==> config.mk <==
export PLATFORM = asap7
export DESIGN_NAME = interfaz_tx
export DESIGN_NICKNAME = d
export VERILOG_FILES = /design/src/rtl/interfaz_tx_pkg.sv /design/src/rtl/interfaz_tx.sv
export SDC_FILE = /design/constraint.sdc
export NUM_CORES = 1
export LEC_CHECK = 0
export ABC_CLOCK_PERIOD_IN_PS = 190
export BUFFER_PORTS_ARGS = -buffer_cell BUFx2_ASAP7_75t_R
export CAP_MARGIN = 20
export CORE_MARGIN = 0.5
export CORE_UTILIZATION = 56
export CORNER = BC
export DETAILED_ROUTE_END_ITERATION = 8
export PLACE_DENSITY = 0.83
export SYNTH_ARGS = -nofsm -noshare
export SYNTH_HDL_FRONTEND = slang
export SYNTH_SLANG_ARGS = --single-unit
==> constraint.sdc <==
# times in ps, capacitances in fF
create_clock -name i_clk -period 190 [get_ports i_clk]
set_input_delay 9.5 -clock i_clk [delete_from_list [all_inputs] [get_ports i_clk]]
set_output_delay 9.5 -clock i_clk [all_outputs]
set_load 10 [all_outputs]
==> src/rtl/interfaz_tx_pkg.sv <==
// rtl/interfaz_tx_pkg.sv - shared UART glue constants: FSM encoding and default data width
package interfaz_tx_pkg;

  localparam int NB_DATA_DEF = 8;

  typedef enum logic [1:0] {
    IDLE  = 2'b00,
    START = 2'b01,
    BUSY  = 2'b10
  } state_e;

endpackage

==> src/rtl/interfaz_tx.sv <==
// rtl/interfaz_tx.sv - ALU-to-UART-TX glue: latches results, fires a one-cycle start pulse,
// and holds one pending result while a byte is in flight
module interfaz_tx
  import interfaz_tx_pkg::*;
#(
  parameter int NB_DATA = NB_DATA_DEF
) (
  input  logic               i_clk,
  input  logic               i_rst,
  input  logic [NB_DATA-1:0] i_resultado,
  input  logic               i_done_alu,
  input  logic               i_done_tx,
  output logic [NB_DATA-1:0] o_data,
  output logic               o_int_tx
);

  state_e             state_q, state_d;
  logic [NB_DATA-1:0] data_q, data_d;
  logic               int_tx_q, int_tx_d;
  logic               pend_valid_q, pend_valid_d;
  logic [NB_DATA-1:0] pend_data_q, pend_data_d;

  always_ff @(posedge i_clk or posedge i_rst) begin
    if (i_rst) begin
      state_q      <= IDLE;
      data_q       <= '0;
      int_tx_q     <= 1'b0;
      pend_valid_q <= 1'b0;
      pend_data_q  <= '0;
    end else begin
      state_q      <= state_d;
      data_q       <= data_d;
      int_tx_q     <= int_tx_d;
      pend_valid_q <= pend_valid_d;
      pend_data_q  <= pend_data_d;
    end
  end

  always_comb begin
    state_d = state_q;
    case (state_q)
      IDLE:    if (i_done_alu) state_d = START;
      START:   state_d = BUSY;
      BUSY: begin
        if (i_done_tx) begin
          state_d = (pend_valid_q || i_done_alu) ? START : IDLE;
        end
      end
      default: state_d = IDLE;
    endcase
  end

  // o_data only moves on the same edge that raises the start pulse
  always_comb begin
    data_d       = data_q;
    int_tx_d     = 1'b0;
    pend_valid_d = pend_valid_q;
    pend_data_d  = pend_data_q;
    case (state_q)
      IDLE: begin
        if (i_done_alu) begin
          data_d   = i_resultado;
          int_tx_d = 1'b1;
        end
      end
      START: begin
        if (i_done_alu) begin
          pend_data_d  = i_resultado;
          pend_valid_d = 1'b1;
        end
      end
      BUSY: begin
        if (i_done_tx) begin
          if (pend_valid_q) begin
            data_d       = pend_data_q;
            int_tx_d     = 1'b1;
            pend_valid_d = i_done_alu;
            if (i_done_alu) pend_data_d = i_resultado;
          end else if (i_done_alu) begin
            data_d   = i_resultado;
            int_tx_d = 1'b1;
          end
        end else if (i_done_alu) begin
          // latest result wins over an older pending one
          pend_data_d  = i_resultado;
          pend_valid_d = 1'b1;
        end
      end
      default: begin
        int_tx_d     = 1'b0;
        pend_valid_d = 1'b0;
      end
    endcase
  end

  assign o_data   = data_q;
  assign o_int_tx = int_tx_q;

endmodule

==> flow_metrics.tcl <==
set metrics [dict create \
    setup_viol 0 \
    drc_errors 0 \
    synth_area_leader_cell "DFFASRHQNx1" \
    postSynthCellCount 112 \
    die_w_um 6.52 \
    grt_usage_pct 8.66 \
    violations "negative hold slack" \
    ys_types 22 \
    rsz0062_at_grt "false" \
    cts-buffers-inserted 3 \
    synthFlopType "DFFASRHQNx1" \
    die-area_um2 42.5 \
    insertion_delay_ps 35 \
    clock-skew-final_ps 2.56 \
    switchingPower_uw 460 \
    clock_path_buffers 2 \
    root_buffer "BUFx2" \
    fin_area_um2 21.1 \
    start_util_pct 57.9 \
    peakVddDrop_mv 21.5 \
    cts_tree "done" \
    max_cap_violations 0 \
    ys_seq_area_share_pct 44.5 \
    synth_top_area_share_pct 44.5 \
    setup_tns_ps 0 \
    final_antenna_net_count 0 \
    vias_per_cell 5.94 \
    grt_pass1_vias 1116 \
    hold_viol 8 \
    r2r_start "state_q[0]" \
    gp_congestion 0.471 \
    clock_sinks 20 \
    diodes 0 \
    yosys_warnings 1 \
    pwr-share-seq_pct 34.4 \
    postCtsSetupRepairBufs 0 \
    fmax_mhz 5490 \
    core_um2 29.5 \
    fin_util_pct 71.8 \
    rr_worst_depth 5 \
    num_io_pins 21 \
    slew_headroom_pct 63.0 \
    async_flop_share_pct 100 \
    holdWs_ps -0.488 \
    worstPathRequired_ps 213 \
    hpwlAfterDp_um 213 \
    grt_max_degree 21 \
    period_needed_ps 182 \
    placed_area_um2 20.2 \
    die_h_um 6.52 \
    ys_seq_elements 20 \
    synthesis.area_um2 17.0 \
    slew_viol_final 0 \
    path_max_fanout 12 \
    htreeDepth 1 \
    num_vias 1205 \
    min_path_type "input port to async pin" \
    power_uw 988 \
    crit_path_end_kind "flop" \
    cp-start-kind "flop" \
    drt_iter0_drc 31 \
    avgSynthCellArea_um2 0.152 \
    worst_pin_slew_ps 118 \
    arrival_ps 205 \
    switching_share_pct 46.6 \
    powerDensity_nw_per_um2 46700 \
    area_delta_synth_final_pct 24.0 \
    status "finished, violations left" \
    grt_remaining_overflow 0 \
    grt_first_pass_wirelength_um 474 \
    p_int_uw 527 \
    path_clk_slew_ps 26 \
    combPwrFrac_pct 57.9 \
    drive_above_1_share_pct 46.6 \
    timing.rr.end "pend_data_q[6]" \
    synth.area.top_cells "DFFASRHQNx1, AO211x2, AOI21x1, OA21x2, INVx1" \
    finalWirelength_um 278 \
    firstDrtPassIters 2 \
    finalCritPeriodShare_pct 95.9 \
    leakagePower_nw 9.54 \
    portBuffers 20 \
    finish.net_count 176 \
    worstSetupPathType "flop to flop" \
    r2r_slack_ps 8 \
    p_clk_share_pct 7.7 \
    rows 20 \
    wl_per_cell_um 1.37 \
    startpoint "state_q[0]" \
    worstSetupEndpoint "pend_data_q[6]" \
]
## area by class of cell
type,instances,area (um^2)
fill,154,8.31
sequential,20,7.58
multi-input combinational,61,7.55
timing repair buffer,34,2.55
tap,40,1.17
inverter,24,1.12
tie,20,0.875
clock buffer,3,0.219
clock inverter,1,0.0729
## through the flow
stage / cells / worst slack (ps)
2_1_floorplan: 131 / 16.1
3_5_place_dp: 190 / 13.9
5_1_grt: 203 / 4.15
6_report: 203 / 7.73
3_3_place_gp: 190 / 17.9
4_1_cts: 203 / 8.89
## power groups by stage
stage                     logic (mW)  clock network [mW]  registers, mW
final                          0.571              0.0764          0.340
after global routing           0.590              0.0813          0.345
after CTS                      0.571              0.0760          0.340
after detailed placement       0.566                   0          0.346
after global placement         0.557                   0          0.344
after floorplan                0.490                   0          0.344
## state kept, by name (all words and copies together), names as in the netlist
register	flops
pend_valid_q	1
o_int_tx	1
state_q	2
pend_data_q	8
o_data	8
## cells in the final DEF, fill, tap and decap left out
cell,synthesis,final
AND3x1,1,1
BUFx2,2,32
AOI21x1,10,10
AO211x2,8,8
AO21x1,1,1
NOR2x2,1,1
OA21x2,10,10
NAND2x1,9,9
NAND2x2,1,1
OR3x1,2,2
INVx6,1,1
INVx1,23,23
TIEHIx1,1,20
INVx3,0,1
OAI21x1,1,1
OR4x2,8,8
OA211x2,8,8
DFFASRHQNx1,20,20
BUFx3,1,5
AND2x2,1,1
## Yosys cell counts (2+ instances only)
master,instances
BUFx2,2
DFFASRHQNx1,20
OA211x2,8
AOI21x1,10
INVx1,23
OR3x1,2
AO211x2,8
OR4x2,8
NAND2x1,9
OA21x2,10
## what timing repair did
action | CTS | global route
endpoints found under the hold margin | 10 | 0
hold buffers | 9 | 0
resized for setup | 0 | 0
## critical path, cell delays in order, from the launching register on
cell         delay, ps
DFFASRHQNx1         49
INVx1               38
OR3x1               22
BUFx3               21
AO211x2             22
OA21x2              16
## worst min path at each step
| stage | from | end | slack [ps] | cells after the start |
|---|---|---|---|---|
| 2_1_floorplan | i_done_tx | state_q[1] | 14 | 2 |
| 3_3_place_gp | i_done_tx | state_q[1] | 30 | 3 |
| 3_5_place_dp | i_done_tx | state_q[1] | 30 | 3 |
| 4_1_cts | i_rst | o_data[0] | 0.6 | 2 |
| 5_1_grt | i_done_tx | state_q[1] | 2 | 4 |
| 6_report | i_rst | pend_valid_q | -0.5 | 2 |
## logic make-up (layout without fill, tap and decap cells)
family / Yosys count / count (layout) / share of synthesized area (%)
DFF: 20 / 20 / 44.5
other: 1 / 20 / 0.257
and+or+nand+nor: 23 / 23 / 13.9
AOI/OAI and AO/OA: 38 / 38 / 30.5
buffers and inverters: 30 / 62 / 10.9
## routing by layer
metal	GRT usage, %	vias to the layer above	wire (um)
M4	1.70	13	29
M5	2.27	0	6
M7	0	-	0
M6	0	0	0
M1	-	459	-
M3	17.6	90	142
M2	21.0	643	100
Power figures use the tool's default switching activity.
